The PDK used here is IHP SG13G2 with a modified .lib file: the timing, capacitance and power values were changed, while the .lef, .gds and wire RC files are unchanged. All results below are for the modified .lib, and differ from what the original PDK gives.

File: config.mk
export PLATFORM = ihp-sg13g2
export DESIGN_NAME = microcode_sequencer_flat
export DESIGN_NICKNAME = d
export VERILOG_FILES = /design/src/rtl/microcode_sequencer_if.sv /design/src/rtl/microcode_sequencer.sv /design/src/flat_wrapper.sv
export SDC_FILE = /design/constraint.sdc
export NUM_CORES = 1
export LEC_CHECK = 0
export BUFFER_PORTS_ARGS = -buffer_cell sg13g2_buf_4
export CORE_ASPECT_RATIO = 0.5
export CORE_MARGIN = 22
export CORE_UTILIZATION = 45
export DETAILED_ROUTE_END_ITERATION = 16
export GPL_TIMING_DRIVEN = 0
export LIB_FILES = /design/modified/sg13g2_stdcell_typ_1p20V_25C.lib
export PLACE_DENSITY_LB_ADDON = 0.05
export SYNTH_ARGS = -nofsm -noshare
export SYNTH_HDL_FRONTEND = slang
export SYNTH_SLANG_ARGS = --single-unit
File: constraint.sdc
create_clock -name clk -period 1.3 [get_ports clk]
set_clock_uncertainty 0.1 [all_clocks]
set_input_delay 0.195 -clock clk [delete_from_list [all_inputs] [get_ports clk]]
set_output_delay 0.195 -clock clk [all_outputs]
set_load 0.01 [all_outputs]
File: src/rtl/microcode_sequencer_if.sv
// EPROM-side bus of the microcode sequencer: address, active-low selects, returned data.
interface microcode_sequencer_if;
  localparam int unsigned AW = 8;
  localparam int unsigned DW = 64;

  logic [AW-1:0] rom_addr;
  logic          _rom_cs;
  logic          _rom_oe;
  logic [DW-1:0] rom_data;

  modport master (output rom_addr, output _rom_cs, output _rom_oe, input rom_data);
  modport slave  (input rom_addr, input _rom_cs, input _rom_oe, output rom_data);
endinterface

File: src/rtl/microcode_sequencer.sv
// Microcode sequencer: fetches 64-bit microwords from EPROM with a programmable
// access time, holds them for execution and computes the next microaddress
// from the sequencing fields of the current word (4-deep return stack).
module microcode_sequencer #(
  parameter int unsigned ROM_WAIT     = 2,
  parameter logic [7:0]  RESET_VECTOR = 8'h00
) (
  input  logic                         clk,
  input  logic                         reset,
  input  logic                         start,
  input  logic [7:0]                   opcode,
  input  logic [7:0]                   cond,
  input  logic                         stall,
  microcode_sequencer_if.master        rom,
  output logic [63:0]                  uword,
  output logic                         uword_valid,
  output logic                         busy,
  output logic                         fault
);

  localparam int unsigned AW    = 8;
  localparam int unsigned DW    = 64;
  localparam int unsigned DEPTH = 4;
  localparam int unsigned SPW   = 3;
  localparam int unsigned WCW   = 3;

  typedef enum logic [1:0] {S_IDLE, S_FETCH, S_EXEC} state_t;
  typedef enum logic [2:0] {
    OP_NEXT, OP_JUMP, OP_JCOND, OP_CALL, OP_RET, OP_DISPATCH, OP_HALT, OP_WAIT
  } seq_op_t;

  state_t                    r_state, w_state;
  logic [AW-1:0]             r_addr, w_addr;
  logic                      r_cs_n, w_cs_n;
  logic [DW-1:0]             r_uword, w_uword;
  logic                      r_valid, w_valid;
  logic                      r_busy, w_busy;
  logic                      r_fault, w_fault;
  logic [SPW-1:0]            r_sp, w_sp;
  logic [DEPTH-1:0][AW-1:0]  r_stack, w_stack;
  logic [WCW-1:0]            r_wcnt, w_wcnt;

  seq_op_t                   w_seq_op;
  logic [2:0]                w_cond_sel;
  logic [AW-1:0]             w_target;
  logic [AW-1:0]             w_addr_inc;
  logic [SPW-1:0]            w_sp_dec;
  logic                      w_cond_hit;
  logic [AW-1:0]             w_next_addr;
  logic                      w_stop;
  logic                      w_err;
  logic                      w_hold;

  // Sequencing fields decoded from the latched microword
  assign w_seq_op   = seq_op_t'(r_uword[63:61]);
  assign w_cond_sel = r_uword[60:58];
  assign w_target   = r_uword[57:50];
  assign w_addr_inc = r_addr + AW'(1);
  assign w_sp_dec   = r_sp - SPW'(1);
  assign w_cond_hit = cond[w_cond_sel];

  // State and datapath registers
  always_ff @(posedge clk) begin
    if (reset) begin
      r_state <= S_IDLE;
      r_addr  <= '0;
      r_cs_n  <= 1'b1;
      r_uword <= '0;
      r_valid <= 1'b0;
      r_busy  <= 1'b0;
      r_fault <= 1'b0;
      r_sp    <= '0;
      r_stack <= '0;
      r_wcnt  <= '0;
    end else begin
      r_state <= w_state;
      r_addr  <= w_addr;
      r_cs_n  <= w_cs_n;
      r_uword <= w_uword;
      r_valid <= w_valid;
      r_busy  <= w_busy;
      r_fault <= w_fault;
      r_sp    <= w_sp;
      r_stack <= w_stack;
      r_wcnt  <= w_wcnt;
    end
  end

  // Next-state, next-address and register-update logic
  always_comb begin
    w_state     = r_state;
    w_addr      = r_addr;
    w_cs_n      = r_cs_n;
    w_uword     = r_uword;
    w_valid     = r_valid;
    w_busy      = r_busy;
    w_fault     = r_fault;
    w_sp        = r_sp;
    w_stack     = r_stack;
    w_wcnt      = r_wcnt;
    w_next_addr = w_addr_inc;
    w_stop      = 1'b0;
    w_err       = 1'b0;
    w_hold      = 1'b0;

    case (r_state)
      S_IDLE: begin
        if (start) begin
          w_state = S_FETCH;
          w_addr  = RESET_VECTOR;
          w_cs_n  = 1'b0;
          w_busy  = 1'b1;
          w_sp    = '0;
          w_wcnt  = '0;
        end
      end

      S_FETCH: begin
        if (r_wcnt == WCW'(ROM_WAIT)) begin
          w_uword = rom.rom_data;
          w_state = S_EXEC;
          w_valid = 1'b1;
          w_cs_n  = 1'b1;
        end else begin
          w_wcnt = r_wcnt + WCW'(1);
        end
      end

      S_EXEC: begin
        // A stalled microword is frozen regardless of its seq_op
        if (!stall) begin
          case (w_seq_op)
            OP_NEXT:     w_next_addr = w_addr_inc;
            OP_JUMP:     w_next_addr = w_target;
            OP_JCOND:    w_next_addr = w_cond_hit ? w_target : w_addr_inc;
            OP_CALL: begin
              if (r_sp == SPW'(DEPTH)) begin
                w_err = 1'b1;
              end else begin
                w_stack[r_sp[1:0]] = w_addr_inc;
                w_sp               = r_sp + SPW'(1);
                w_next_addr        = w_target;
              end
            end
            OP_RET: begin
              if (r_sp == '0) begin
                w_err = 1'b1;
              end else begin
                w_sp        = w_sp_dec;
                w_next_addr = r_stack[w_sp_dec[1:0]];
              end
            end
            OP_DISPATCH: w_next_addr = opcode;
            OP_HALT:     w_stop      = 1'b1;
            OP_WAIT:     w_hold      = !w_cond_hit;
            default:     w_next_addr = w_addr_inc;
          endcase

          if (w_stop || w_err) begin
            w_state = S_IDLE;
            w_busy  = 1'b0;
            w_valid = 1'b0;
            w_fault = r_fault | w_err;
          end else if (!w_hold) begin
            w_state = S_FETCH;
            w_addr  = w_next_addr;
            w_cs_n  = 1'b0;
            w_valid = 1'b0;
            w_wcnt  = '0;
          end
        end
      end

      default: w_state = S_IDLE;
    endcase
  end

  // Chip select and output enable always move together
  assign rom.rom_addr = r_addr;
  assign rom._rom_cs  = r_cs_n;
  assign rom._rom_oe  = r_cs_n;
  assign uword        = r_uword;
  assign uword_valid  = r_valid;
  assign busy         = r_busy;
  assign fault        = r_fault;

endmodule

File: src/flat_wrapper.sv
// flat-port wrapper written by rule: the top's interface ports become plain ports
module microcode_sequencer_flat 
#(
  parameter int unsigned ROM_WAIT     = 2,
  parameter logic [7:0]  RESET_VECTOR = 8'h00
)
  (clk, reset, start, opcode, cond, stall, uword, uword_valid, busy, fault, rom_rom_addr, rom__rom_cs, rom__rom_oe, rom_rom_data);
  microcode_sequencer_if rom_i ();
  input  logic clk;
  input  logic reset;
  input  logic start;
  input  logic [7:0] opcode;
  input  logic [7:0] cond;
  input  logic stall;
  output logic [63:0] uword;
  output logic uword_valid;
  output logic busy;
  output logic fault;
  output wire logic [$bits(rom_i.rom_addr)-1:0] rom_rom_addr;
  output wire logic [$bits(rom_i._rom_cs)-1:0] rom__rom_cs;
  output wire logic [$bits(rom_i._rom_oe)-1:0] rom__rom_oe;
  input wire logic [$bits(rom_i.rom_data)-1:0] rom_rom_data;
  assign rom_rom_addr = rom_i.rom_addr;
  assign rom__rom_cs = rom_i._rom_cs;
  assign rom__rom_oe = rom_i._rom_oe;
  assign rom_i.rom_data = rom_rom_data;
  microcode_sequencer #(.ROM_WAIT(ROM_WAIT), .RESET_VECTOR(RESET_VECTOR)) u_core (.clk(clk), .reset(reset), .start(start), .opcode(opcode), .cond(cond), .stall(stall), .rom(rom_i), .uword(uword), .uword_valid(uword_valid), .busy(busy), .fault(fault));
endmodule
File: ihp-sg13g2_excerpts/config.mk
# Excerpt of ihp-sg13g2/config.mk
# The design's config.mk overrides what is set with ?=.
export DONT_USE_CELLS += \
sg13g2_lgcp_1 \
sg13g2_sighold \
sg13g2_slgcp_1 \
sg13g2_dfrbp_2
export MIN_ROUTING_LAYER    ?= Metal2
export MAX_ROUTING_LAYER    ?= Metal5
File: ihp-sg13g2_excerpts/tech.lef
# Excerpt of ihp-sg13g2/lef/sg13g2_tech.lef
LAYER Metal1
  TYPE ROUTING ;
  DIRECTION HORIZONTAL ;
  PITCH 0.42 ;
  WIDTH 0.16 ;
END Metal1
LAYER Metal2
  TYPE ROUTING ;
  DIRECTION VERTICAL ;
  PITCH 0.48 ;
  WIDTH 0.20 ;
END Metal2
LAYER Metal3
  TYPE ROUTING ;
  DIRECTION HORIZONTAL ;
  PITCH 0.42 ;
  WIDTH 0.20 ;
END Metal3
LAYER Metal4
  TYPE ROUTING ;
  DIRECTION VERTICAL ;
  PITCH 0.48 ;
  WIDTH 0.20 ;
END Metal4
LAYER Metal5
  TYPE ROUTING ;
  DIRECTION HORIZONTAL ;
  PITCH 0.42 ;
  WIDTH 0.20 ;
END Metal5
# Excerpt of ihp-sg13g2/lef/sg13g2_stdcell.lef
SITE CoreSite
  CLASS CORE ;
  SIZE 0.48 BY 3.78 ;
END CoreSite
File: ihp-sg13g2_excerpts/setRC.tcl
# Excerpt of ihp-sg13g2/setRC.tcl
# kohm/um and pF/um, for estimates until the routed wires are extracted.
set_layer_rc -layer Metal2 -resistance 2.53519E-03 -capacitance 1.69121E-04
set_layer_rc -layer Metal3 -resistance 1.54329E-03 -capacitance 1.82832E-04
set_layer_rc -layer Metal4 -resistance 6.31424E-04 -capacitance 1.66454E-04
set_layer_rc -layer Metal5 -resistance 6.84051E-04 -capacitance 8.57431E-05
set_wire_rc -signal -resistance 2.07259E-03 -capacitance 1.73072E-04
set_wire_rc -clock -resistance 2.48603E-03 -capacitance 1.44812E-04
File: ihp-sg13g2_excerpts/modified/cells.lib
/* Modified .lib (not the original IHP SG13G2 values) */
/* An excerpt, not the whole library; the values are the modified ones that the flow read. Cells:
   for some kinds of gate, the type with the most total area after synthesis. It also covers part of
   the worst setup path after synthesis. Delay tables are given for some arcs of that path, cut to
   the rows and columns near its slews and loads. Where several tables fit an arc's edges, the
   slowest sets its delay; tables that set no delay on this path are left out. The other tables are
   samples, cut to their first index points. Everything else is left out. */
/* /design/modified/sg13g2_stdcell_typ_1p20V_25C.lib (modified) */
library (sg13g2_stdcell_typ_1p20V_25C) {
  delay_model : table_lookup;
  capacitive_load_unit (1,pf);
  leakage_power_unit : "1pW";
  time_unit : "1ns";
  voltage_unit : "1V";
  nom_voltage : 1.2;
  power_lut_template (POWER_7x7ds1) {
    variable_1 : input_transition_time;
    variable_2 : total_output_net_capacitance;
  }
  lu_table_template (TIMING_DELAY_7x7ds1) {
    variable_1 : input_net_transition;
    variable_2 : total_output_net_capacitance;
  }
  power_lut_template (passive_POWER_7x1ds1) {
    variable_1 : input_transition_time;
  }
  cell (sg13g2_a21oi_1) {
    area : 9.072;
    cell_leakage_power : 119.056;
    pin (Y) {
      direction : "output";
      function : "!((A1*A2)+B1)";
      max_capacitance : 0.3;
      internal_power () {
        related_pin : "B1";
        rise_power (POWER_7x7ds1) {
          index_1 ("0.0186, 0.0966");
          index_2 ("0.001, 0.0234");
          values ( \
            "0.00319693, 0.00383479", \
            "0.00311219, 0.00348001" \
          );
        }
      }
    }
    pin (A1) {
      direction : "input";
      capacitance : 0.00271253;
    }
    pin (A2) {
      direction : "input";
      capacitance : 0.00274454;
    }
    pin (B1) {
      direction : "input";
      capacitance : 0.00259046;
    }
  }
  cell (sg13g2_a221oi_1) {
    area : 14.5152;
    pin (Y) {
      direction : "output";
      function : "!((A1*A2)+(B1*B2)+C1)";
      max_capacitance : 0.3;
      timing () {
        related_pin : "B2";
        timing_sense : negative_unate;
        timing_type : combinational;
        when : "(A1 * !A2 * B1 * !C1)";
        cell_rise (TIMING_DELAY_7x7ds1) {
          index_1 ("0.0186, 0.0966, 0.174");
          index_2 ("0.001, 0.0234, 0.039");
          values ( \
            "0.111629, 0.319176, 0.461919", \
            "0.141718, 0.351094, 0.494183", \
            "0.163789, 0.378915, 0.522178" \
          );
        }
      }
    }
    pin (A1) {
      direction : "input";
      capacitance : 0.0026699;
    }
    pin (A2) {
      direction : "input";
      capacitance : 0.00270222;
    }
    pin (B1) {
      direction : "input";
      capacitance : 0.00263208;
    }
    pin (B2) {
      direction : "input";
      capacitance : 0.00271853;
    }
    pin (C1) {
      direction : "input";
      capacitance : 0.00257031;
    }
  }
  cell (sg13g2_and2_1) {
    area : 9.072;
    cell_leakage_power : 121.097;
    pin (X) {
      direction : "output";
      function : "(A*B)";
      max_capacitance : 0.3;
      timing () {
        related_pin : "A";
        timing_sense : positive_unate;
        timing_type : combinational;
        cell_rise (TIMING_DELAY_7x7ds1) {
          index_1 ("0.0186, 0.0966");
          index_2 ("0.001, 0.0234");
          values ( \
            "0.0689494, 0.140485", \
            "0.102427, 0.174975" \
          );
        }
      }
    }
    pin (A) {
      direction : "input";
      capacitance : 0.00244086;
    }
    pin (B) {
      direction : "input";
      capacitance : 0.00243468;
    }
  }
  cell (sg13g2_buf_1) {
    area : 7.2576;
    cell_leakage_power : 175.404;
    pin (X) {
      direction : "output";
      function : "A";
      max_capacitance : 0.3;
    }
    pin (A) {
      direction : "input";
      capacitance : 0.00165227;
    }
  }
  cell (sg13g2_buf_16) {
    area : 45.36;
    pin (X) {
      direction : "output";
      function : "A";
      max_capacitance : 4.8;
      timing () {
        related_pin : "A";
        timing_sense : positive_unate;
        timing_type : combinational;
        cell_rise (TIMING_DELAY_7x7ds1) {
          index_1 ("0.0186, 0.0966, 0.174");
          index_2 ("0.001, 0.3744");
          values ( \
            "0.0391787, 0.0909594", \
            "0.065527, 0.118143", \
            "0.0826182, 0.136646" \
          );
        }
      }
    }
    pin (A) {
      direction : "input";
      capacitance : 0.0124464;
    }
  }
  cell (sg13g2_dfrbpq_1) {
    area : 48.9888;
    cell_leakage_power : 673.881;
    pin (Q) {
      direction : "output";
      function : "IQ";
      max_capacitance : 0.3;
      timing () {
        related_pin : "CLK";
        timing_sense : non_unate;
        timing_type : rising_edge;
        cell_rise (TIMING_DELAY_7x7ds1) {
          index_1 ("0.0186, 0.0966");
          index_2 ("0.001, 0.0234");
          values ( \
            "0.12505, 0.177245", \
            "0.155106, 0.207762" \
          );
        }
      }
    }
    pin (CLK) {
      direction : "input";
      capacitance : 0.00240962;
      internal_power () {
        rise_power (passive_POWER_7x1ds1) {
          index_1 ("0.0186, 0.0966, 0.174");
          values ( \
            "0.0164597, 0.0158841, 0.0159235" \
          );
        }
      }
    }
    pin (D) {
      direction : "input";
      capacitance : 0.00123507;
    }
    pin (RESET_B) {
      direction : "input";
      capacitance : 0.00442539;
    }
    ff (IQ,IQN) {
      clear : "RESET_B'";
      clocked_on : "CLK";
      next_state : "D";
    }
  }
  cell (sg13g2_inv_1) {
    area : 5.4432;
    cell_leakage_power : 57.3329;
    pin (Y) {
      direction : "output";
      function : "!(A)";
      max_capacitance : 0.3;
      timing () {
        related_pin : "A";
        timing_sense : negative_unate;
        timing_type : combinational;
        cell_rise (TIMING_DELAY_7x7ds1) {
          index_1 ("0.0186, 0.0966, 0.174");
          index_2 ("0.001, 0.0234");
          values ( \
            "0.0224155, 0.0925376", \
            "0.0434184, 0.138843", \
            "0.0539106, 0.175523" \
          );
        }
      }
    }
    pin (A) {
      direction : "input";
      capacitance : 0.00203589;
    }
  }
  cell (sg13g2_mux4_1) {
    area : 38.1024;
    cell_leakage_power : 809.057;
    pin (X) {
      direction : "output";
      function : "(A0*(!S0*!S1))+(A1*(S0*!S1))+(A2*(!S0*S1))+(A3*(S0*S1))";
      max_capacitance : 0.3;
      timing () {
        related_pin : "A3";
        timing_sense : positive_unate;
        timing_type : combinational;
        cell_fall (TIMING_DELAY_7x7ds1) {
          index_1 ("0.0186, 0.0966");
          index_2 ("0.001, 0.0234");
          values ( \
            "0.157914, 0.232384", \
            "0.18605, 0.260389" \
          );
        }
      }
    }
    pin (A0) {
      direction : "input";
      capacitance : 0.00292152;
    }
    pin (A1) {
      direction : "input";
      capacitance : 0.00289773;
    }
    pin (A2) {
      direction : "input";
      capacitance : 0.0029201;
    }
    pin (A3) {
      direction : "input";
      capacitance : 0.00298495;
    }
    pin (S0) {
      direction : "input";
      capacitance : 0.00866122;
    }
    pin (S1) {
      direction : "input";
      capacitance : 0.00526895;
    }
  }
  cell (sg13g2_nand2_1) {
    area : 7.2576;
    cell_leakage_power : 121.056;
    pin (Y) {
      direction : "output";
      function : "!(A*B)";
      max_capacitance : 0.3;
      internal_power () {
        related_pin : "B";
        rise_power (POWER_7x7ds1) {
          index_1 ("0.0186, 0.0966");
          index_2 ("0.001, 0.0234, 0.039");
          values ( \
            "0.00245523, 0.00264093, 0.00260987", \
            "0.00226322, 0.00246959, 0.00247613" \
          );
        }
      }
    }
    pin (A) {
      direction : "input";
      capacitance : 0.00207787;
    }
    pin (B) {
      direction : "input";
      capacitance : 0.00214425;
    }
  }
  cell (sg13g2_nand2b_2) {
    area : 14.5152;
    pin (Y) {
      direction : "output";
      function : "!(!A_N*B)";
      max_capacitance : 0.6;
      timing () {
        related_pin : "A_N";
        timing_sense : positive_unate;
        timing_type : combinational;
        cell_fall (TIMING_DELAY_7x7ds1) {
          index_1 ("0.0186, 0.0966");
          index_2 ("0.001, 0.0468");
          values ( \
            "0.0581074, 0.129881", \
            "0.084447, 0.156375" \
          );
        }
      }
    }
    pin (A_N) {
      direction : "input";
      capacitance : 0.00158377;
    }
    pin (B) {
      direction : "input";
      capacitance : 0.00404328;
    }
  }
  cell (sg13g2_nor2_1) {
    area : 7.2576;
    cell_leakage_power : 111.947;
    pin (Y) {
      direction : "output";
      function : "!(A+B)";
      max_capacitance : 0.3;
      timing () {
        related_pin : "A";
        timing_sense : negative_unate;
        timing_type : combinational;
        cell_rise (TIMING_DELAY_7x7ds1) {
          index_1 ("0.0186, 0.0966, 0.174");
          index_2 ("0.001, 0.0234");
          values ( \
            "0.0251687, 0.10375", \
            "0.0393664, 0.122424", \
            "0.0470808, 0.138718" \
          );
        }
      }
    }
    pin (A) {
      direction : "input";
      capacitance : 0.00285824;
    }
    pin (B) {
      direction : "input";
      capacitance : 0.00274392;
    }
  }
  cell (sg13g2_o21ai_1) {
    area : 9.072;
    cell_leakage_power : 198.825;
    pin (Y) {
      direction : "output";
      function : "!((A1+A2)*B1)";
      max_capacitance : 0.3;
      timing () {
        related_pin : "A1";
        timing_sense : negative_unate;
        timing_type : combinational;
        cell_rise (TIMING_DELAY_7x7ds1) {
          index_1 ("0.0186, 0.0966, 0.174");
          index_2 ("0.001, 0.0234, 0.039");
          values ( \
            "0.0661731, 0.221391, 0.327674", \
            "0.0943948, 0.253472, 0.360035", \
            "0.112745, 0.280927, 0.387881" \
          );
        }
      }
    }
    pin (A1) {
      direction : "input";
      capacitance : 0.0023938;
    }
    pin (A2) {
      direction : "input";
      capacitance : 0.00237183;
    }
    pin (B1) {
      direction : "input";
      capacitance : 0.00227884;
    }
  }
  cell (sg13g2_or2_1) {
    area : 9.072;
    pin (X) {
      direction : "output";
      function : "(A+B)";
      max_capacitance : 0.3;
      timing () {
        related_pin : "B";
        timing_sense : positive_unate;
        timing_type : combinational;
        cell_rise (TIMING_DELAY_7x7ds1) {
          index_1 ("0.0186, 0.0966, 0.174");
          index_2 ("0.001, 0.0234");
          values ( \
            "0.033402, 0.0754022", \
            "0.0552733, 0.0977197", \
            "0.0689875, 0.111973" \
          );
        }
      }
    }
    pin (A) {
      direction : "input";
      capacitance : 0.00209844;
    }
    pin (B) {
      direction : "input";
      capacitance : 0.00195255;
    }
  }
  cell (sg13g2_or4_2) {
    area : 16.3296;
    cell_leakage_power : 204.102;
    pin (X) {
      direction : "output";
      function : "(A+B+C+D)";
      max_capacitance : 0.6;
    }
    pin (A) {
      direction : "input";
      capacitance : 0.00218273;
    }
    pin (B) {
      direction : "input";
      capacitance : 0.00212086;
    }
    pin (C) {
      direction : "input";
      capacitance : 0.00209398;
    }
    pin (D) {
      direction : "input";
      capacitance : 0.00202135;
    }
  }
  cell (sg13g2_tiehi) {
    area : 7.2576;
    cell_leakage_power : 85.9378;
    pin (L_HI) {
      direction : "output";
      function : "1";
    }
  }
  cell (sg13g2_xnor2_1) {
    area : 14.5152;
    cell_leakage_power : 251.249;
    pin (Y) {
      direction : "output";
      function : "!(A^B)";
      max_capacitance : 0.3;
      timing () {
        related_pin : "A";
        timing_sense : non_unate;
        timing_type : combinational;
        cell_rise (TIMING_DELAY_7x7ds1) {
          index_1 ("0.0186, 0.0966");
          index_2 ("0.001, 0.0234, 0.039");
          values ( \
            "0.0489565, 0.167773, 0.248712", \
            "0.073744, 0.196725, 0.277991" \
          );
        }
      }
    }
    pin (A) {
      direction : "input";
      capacitance : 0.00607153;
    }
    pin (B) {
      direction : "input";
      capacitance : 0.00549537;
    }
  }
}
# results with the modified .lib
# --- Yosys cells after proc, flatten, opt, wreduce, memory -nomap -nowiden ---
# Cells that the tools add are included.
totals:
  reg_bits: 116
  latch_bits: 0
  mem_bits_rw: 0
  romBits: 0
  input_bits: 84
  out_inout_bits: 77
  n_memories: 0
classes:
  addsub: 4
  multipliers: 0
  div: 0
  n_lt_le_gt_ge: 4
  n_eq_ne: 22
  shifts: 0
  muxes: 57
  bitwise_logic: 3
  reduce_logical: 18
op_table:
  columns: ["operator", "count"]
  rows:
  - ["$mux 8", 9]
  - ["$pmux 8 s5", 1]
  - ["$bwmux 32", 1]
  - ["$mux 3", 8]
  - ["$mux 1", 21]
  - ["$reduce_and 6->1", 3]
  - ["$bmux 8 s2", 1]
  - ["$demux 8 s2", 1]
  - ["$pmux 8 s2", 1]
  - ["$reduce_and 4->1", 4]
  - ["$eq 3x3->1 const B", 5]
  - ["$pmux 3 s2", 2]
  - ["$mux 2", 5]
  - ["$ne 2x2->1 const B", 5]
  - ["$eq 3x2->1 const B", 3]
  - ["$pmux 3 s3", 1]
  - ["$add 8x1->8 const B", 1]
  - ["$add 3x1->3 const B", 2]
  - ["$lt 2x3->1 const B", 2]
  - ["$ne 3x3->1 const B", 2]
  - ["$pmux 1 s2", 3]
  - ["$pmux 2 s3", 1]
  - ["$reduce_and 5->1", 1]
  - ["$lt 3x4->1 const B", 1]
  - ["other kinds (21)", 24]

# --- Depth between registers and ports, before layout ---
depth:
  ltp_word: 10
  ltp_mapped: 9
  mapped_depth_nobuf: 6

# --- Least setup slack after synthesis ---
# No wires, ideal clock.
synth_path:
  path_kind: "register -> register"
  from: "register u_core.r_uword[60], in the netlist u_core.uword[60]"
  to: "register u_core.r_addr[0], in the netlist u_core.rom.rom_addr[0]"
  setup_time_ps: 90
  arrival_ps: 993
  required_ps: 1110
  setup_slack_ps: 117
  path_stages_with_launch: 9
  n_path_buf: 2
  cell_sequence: "dfrbpq_1 > buf_16 > mux2_1 > mux4_1 > nand2b_2 > a221oi_1 > buf_4 > mux2_1 > or2_1"
synth_via:
  elab_chain_len: 8
synth_rtl:
  columns: ["element", "line_no", "text"]
  rows:
  - ["start, declared", "microcode_sequencer.sv:35", "logic [DW-1:0] r_uword, w_uword;"]
  - ["start signal, assigned", "microcode_sequencer.sv:79", "r_uword <= w_uword;"]
  - ["$bmux 1 s3 *", "microcode_sequencer.sv:60", "assign w_cond_hit = cond[w_cond_sel];"]
  - ["$mux 1 (implied by the code) *", "microcode_sequencer.sv:60", null]
  - ["$mux 8 or $logic_not 1->1 (tied branches)", "microcode_sequencer.sv:135, microcode_sequencer.sv:155", null]
  - ["$pmux 8 s5 or $mux 1 (tied branches)", "microcode_sequencer.sv:132", "case (w_seq_op)"]
  - ["$mux 8 or $mux 1 (tied branches)", "microcode_sequencer.sv:164, microcode_sequencer.sv:131", null]
  - ["$mux 8 or $mux 1 (tied branches)", "microcode_sequencer.sv:159, microcode_sequencer.sv:106", null]
  - ["$mux 8 or $ne 2x2->1 (tied branches)", null, null]
  - ["$pmux 8 s2 or $reduce_and 5->1 (tied branches)", null, null]
  - ["end signal, assigned", "microcode_sequencer.sv:77", "r_addr <= w_addr;"]
  - ["end, declared", "microcode_sequencer.sv:33", "logic [AW-1:0] r_addr, w_addr;"]
# Every way passes the cells marked *; elsewhere a longest branch is shown, timed or not. The select of a mux whose other input is x is not followed.
# A chain may end at the register's enable or synchronous reset.

# --- Final worst setup path ---
layout_path:
  from: "register u_core.r_uword[60], in the netlist u_core.uword[60]"
  to: "register u_core.r_addr[3], in the netlist u_core.rom.rom_addr[3]"
# The elaborated chain is that of the path after synthesis.

# --- Cells and area after synthesis, for the excerpt's cell types ---
synth_cell_usage:
  columns: ["cell", "count", "total_area_um2"]
  rows:
  - ["dfrbpq_1", 116, 5682.7]
  - ["nand2_1", 137, 994.3]
  - ["a21oi_1", 94, 852.8]
  - ["nor2_1", 65, 471.7]
  - ["mux4_1", 9, 342.9]
  - ["buf_1", 45, 326.6]
  - ["o21ai_1", 23, 208.7]
  - ["and2_1", 15, 136.1]
  - ["a221oi_1", 8, 116.1]
  - ["xnor2_1", 8, 116.1]
  - ["inv_1", 18, 98.0]
  - ["buf_16", 1, 45.4]
  - ["or4_2", 1, 16.3]
  - ["nand2b_2", 1, 14.5]
  - ["or2_1", 1, 9.1]
  - ["tiehi", 1, 7.3]
  - ["types not in the excerpt (19)", 96, 1081.0]
  - ["total", 639, 10519.5]

# --- Cell delays on the worst setup path before layout ---
# No wires, ideal clock.
synth_path_start:
  path_kind: "register -> register"
  launch_clk_at_ns: 0.0000
synth_arcs:
  columns: ["cell", "arc", "edges", "in_slew_ns", "fanout", "load_pF", "arc_delay_ns"]
  rows:
  - ["dfrbpq_1", "CLK to Q", "rise to rise", 0.0000, 2, 0.0227, 0.1682]
  - ["buf_16", "A to X", "rise to rise", 0.0802, 5, 0.0235, 0.0632]
  - ["mux2_1", "S to X", "rise to fall", 0.0159, 1, 0.0029, 0.1317]
  - ["mux4_1", "A3 to X", "fall to fall", 0.0318, 5, 0.0105, 0.1942]
  - ["nand2b_2", "A_N to Y", "fall to fall", 0.0565, 4, 0.0128, 0.0894]
  - ["a221oi_1", "B2 to Y", "fall to rise", 0.0376, 1, 0.0028, 0.1358]
  - ["buf_4", "A to X", "rise to rise", 0.1100, 10, 0.0272, 0.0977]
  - ["mux2_1", "A1 to X", "rise to rise", 0.0331, 1, 0.0020, 0.0767]
  - ["or2_1", "B to X", "rise to rise", 0.0264, 1, 0.0012, 0.0360]
synth_path_end:
  arrival_ns: 0.9930
  required_ns: 1.1098
  setup_slack_ns: 0.1168

# results with the modified .lib
==> results.sh <==
export IMPL_die_w_um=260.2
export IMPL_critPathRequiredTime_ps=1310
export IMPL_gp_congestion=0.5541
export IMPL_max_slew_margin_pct=89.30
export IMPL_worst_slack_ps=-20.07
export IMPL_drt_initial_drc_count=268
export IMPL_synthFlopType="dfrbpq_1"
export IMPL_critPathLaunchType="flop"
export IMPL_wl_metal3_um=11040
export IMPL_grt_pass1_wl_um=41860
export IMPL_port_buffers=159
export IMPL_hold_path_class="in2reg"
export IMPL_yosysTopAreaCell="dfrbpq_1"
export IMPL_antenna_found_initial=0
export IMPL_n_antenna_cell=0
export IMPL_die_y_um=152.1
export IMPL_slew_viol_final=0
export IMPL_violations="fanout limit, setup timing"
export IMPL_synth_distinct_cells=35
export IMPL_pre_cts_ws_ps=-188.9
export IMPL_maxCapViolations=0
export IMPL_syn_inst=639
export IMPL_ys_warn_count=1
export IMPL_crit_path_frequent_cell="buf_16"
export IMPL_cp_top_family="multiplexers"
export IMPL_yosys_area_top_type_share_pct=54.02
export IMPL_swShare_pct=9.580
export IMPL_vias=5475
export IMPL_synth_simple_area_share_pct=21.47
export IMPL_cts_max_path_buffers=3
export IMPL_power_frac_comb_pct=3.9
export IMPL_p_int_mw=14.16
export IMPL_min_path_cells=3
export IMPL_hpwl_um=21470
export IMPL_worst_pin_slew_ps=268.2
export IMPL_timing_fmax_ghz=0.7575
export IMPL_worst_path_stages=10
export IMPL_irDropWorstVdd_uv=24210
export IMPL_avgSynthCellArea_um2=16.46
export IMPL_ant_nets=0
export IMPL_cpMaxStageDelayCell="mux4_1"
export IMPL_path_buf_inv=4
export IMPL_synth_compound_area_share_pct=12.85
export IMPL_synth_xor_area_share_pct=1.656
export IMPL_synth_most_common_cell="nand2_1"
export IMPL_seq_area_um2=5685
export IMPL_grt_start_max_net_pins=17
export IMPL_grt_pass1_vias=5783
export IMPL_wl_per_cell_um=26.79
export IMPL_finalSetupTns_ps=-25.03
export IMPL_clkPwrFrac_pct=49.4
export IMPL_finalCritPeriodShare_pct=101.5
export IMPL_drive_gt1_share_pct=24.08
export IMPL_pwr_share_seq_pct=46.7
export IMPL_hold_violations=0
export IMPL_setup_viol=2
export IMPL_nWellTaps=0
export IMPL_path_cells="buf_16 -> mux2_1 -> mux4_1 -> nand2b_2 -> a221oi_1 -> buf_4 -> buf_16 -> buf_1 -> a22oi_1 -> o21ai_1"
export IMPL_fin_crit_ps=1320
export IMPL_grt_remaining_overflow=0
export IMPL_synth_commonest_cells="137 x nand2_1, 116 x dfrbpq_1, 94 x a21oi_1"
export IMPL_fin_nets=1104
export IMPL_insertion_delay_ps=220
export IMPL_cts_buffers=49
export IMPL_fill_cells=1102
export IMPL_metal4_length_um=404
export IMPL_r2r_cells=10
export IMPL_routed_wl_um=27600
export IMPL_multi_input_area_um2=4222
export IMPL_tritoncts="done"
export IMPL_core_um2=22860
export IMPL_drc_errors=0
export IMPL_synthToLayoutAreaGrowth_pct=50.91
export IMPL_slowest_delay_ps=210
export IMPL_arrival_ps=1330
export IMPL_run_status="finished, violations left"
export IMPL_clkTransAtPathRegs_ps=20
export IMPL_via_per_inst=5.316
export IMPL_muxShareOfSynthArea_pct=4.122
export IMPL_firstDrtPassIters=4
export IMPL_grt_usage_pct=9.247
export IMPL_worstPathMaxFanout=7
export IMPL_ys_top_cells_by_area="dfrbpq_1 54%, nand2_1 9.5%, a21oi_1 8.1%, nor2_1 4.5%, mux4_1 3.3%"
export IMPL_ys_ff_latch=116
export IMPL_cts_num_sinks=116
export IMPL_power_total_mw=15.66
export IMPL_critPathCaptureType="flop"
export IMPL_initial_core_util_pct=46.02
export IMPL_power_switching_mw=1.500
export IMPL_root_buffer="buf_8"
export IMPL_rsz0062_at_grt="yes"
export IMPL_ys_seq_area_share_pct=54.02
export IMPL_cts_max_level=5
export IMPL_synth_comb_area_leader="simple AND/OR/NAND/NOR gates"
export IMPL_netlist_area_um2=10520
export IMPL_dieArea_um2=39580
export IMPL_p_per_area_nw_per_um2=986.2
export IMPL_p_leak_nw=827.8
export IMPL_wl_metal2_um=16090
export IMPL_num_rows=28
export IMPL_drv_fanout=1
export IMPL_crit_type="reg2reg"
export IMPL_io_pins=161
-- worst paths after layout --
path / to / startpoint / slack (ps)
max: u_core.rom.rom_addr[3] / u_core.uword[60] / -20
min reg2reg: u_core.r_stack[5] / u_core.r_stack[5] / 110
max reg2reg: u_core.rom.rom_addr[3] / u_core.uword[60] / -20
min: u_core.uword[16] / rom_rom_data[16] / 10
-- cell type report --
class / count / area share [%]
Multi-Input combinational cell: 449 / 26.59
Timing Repair Buffer: 215 / 17.86
Tie cell: 116 / 5.303
Buffer: 55 / 3.246
Clock buffer: 61 / 10.57
Sequential cell: 116 / 35.81
Inverter: 18 / 0.6171
-- power groups by stage --
stage	Combinational (mW)	Clock [mW]	Sequential, mW
final	0.608	7.74	7.31
after global routing	0.648	7.97	7.31
after CTS	0.577	7.77	7.31
after detailed placement	0.554	0	7.35
after global placement	0.522	0	7.35
after floorplan	0.212	0	7.35
-- metrics by stage --
stage / instance area (um2) / instances / hold WS, ps / util [%]
after global placement: 13660 / 913 / 107.1 / 59.76
after global routing: 15880 / 1030 / 0.5774 / 69.44
final: 15880 / 1030 / 11.61 / 69.44
after detailed placement: 13950 / 952 / 114.4 / 61.00
after CTS: 15740 / 1022 / 0.7278 / 68.86
after floorplan: 11350 / 754 / 99.93 / -
-- registers in the layout, indices dropped and copies added, names as in the netlist --
register,flops
u_core.uword,64
u_core.r_stack,32
u_core.rom.rom_addr,8
u_core.r_sp,3
u_core.r_wcnt,3
u_core.r_state,2
u_core.busy,1
u_core.fault,1
u_core.rom._rom_cs,1
u_core.uword_valid,1
-- layer usage --
layer,share of wire [%],up-vias,track usage (%)
Metal5,0.24,-,0
Metal2,58,2491,24.80
Metal4,1.5,4,0
Metal1,-,2892,-
Metal3,40,88,13.50
-- tightest hold or removal path: stages --
cell and delay (ps):
buf_4 40, nand2_1 20, a21oi_1 40
-- kinds of logic after synthesis --
group                     after synthesis
and+or+nand+nor                       283
AOI/OAI and AO/OA                     140
DFF                                   116
buffers and inverters                  73
muxes                                  14
xor gates and xnor gates               12
other                                   1
-- timing repair --
action                                 CTS  global route
cloned                                   0             0
hold buffers                             3             3
resized for setup                        8            11
setup buffers                            6             5
setup endpoints to repair               29            36
pin swaps                                3             4
endpoints found under the hold margin    3             3
-- placed cells by master, fill, tap and decap left out, drive strengths merged, types with 7 or more instances in the layout --
master and count:
nor3 14, nand2b 18, nand4 7, tiehi 116, a221oi 8, nand3 7, a22oi 10, xnor2 8
o21ai 23, nor2 65, nand2 137, inv 18, and2 15, nor2b 11, mux4 9, dfrbpq 116
buf 325, a21oi 95
Note: power is estimated with default switching activity, not from simulation.
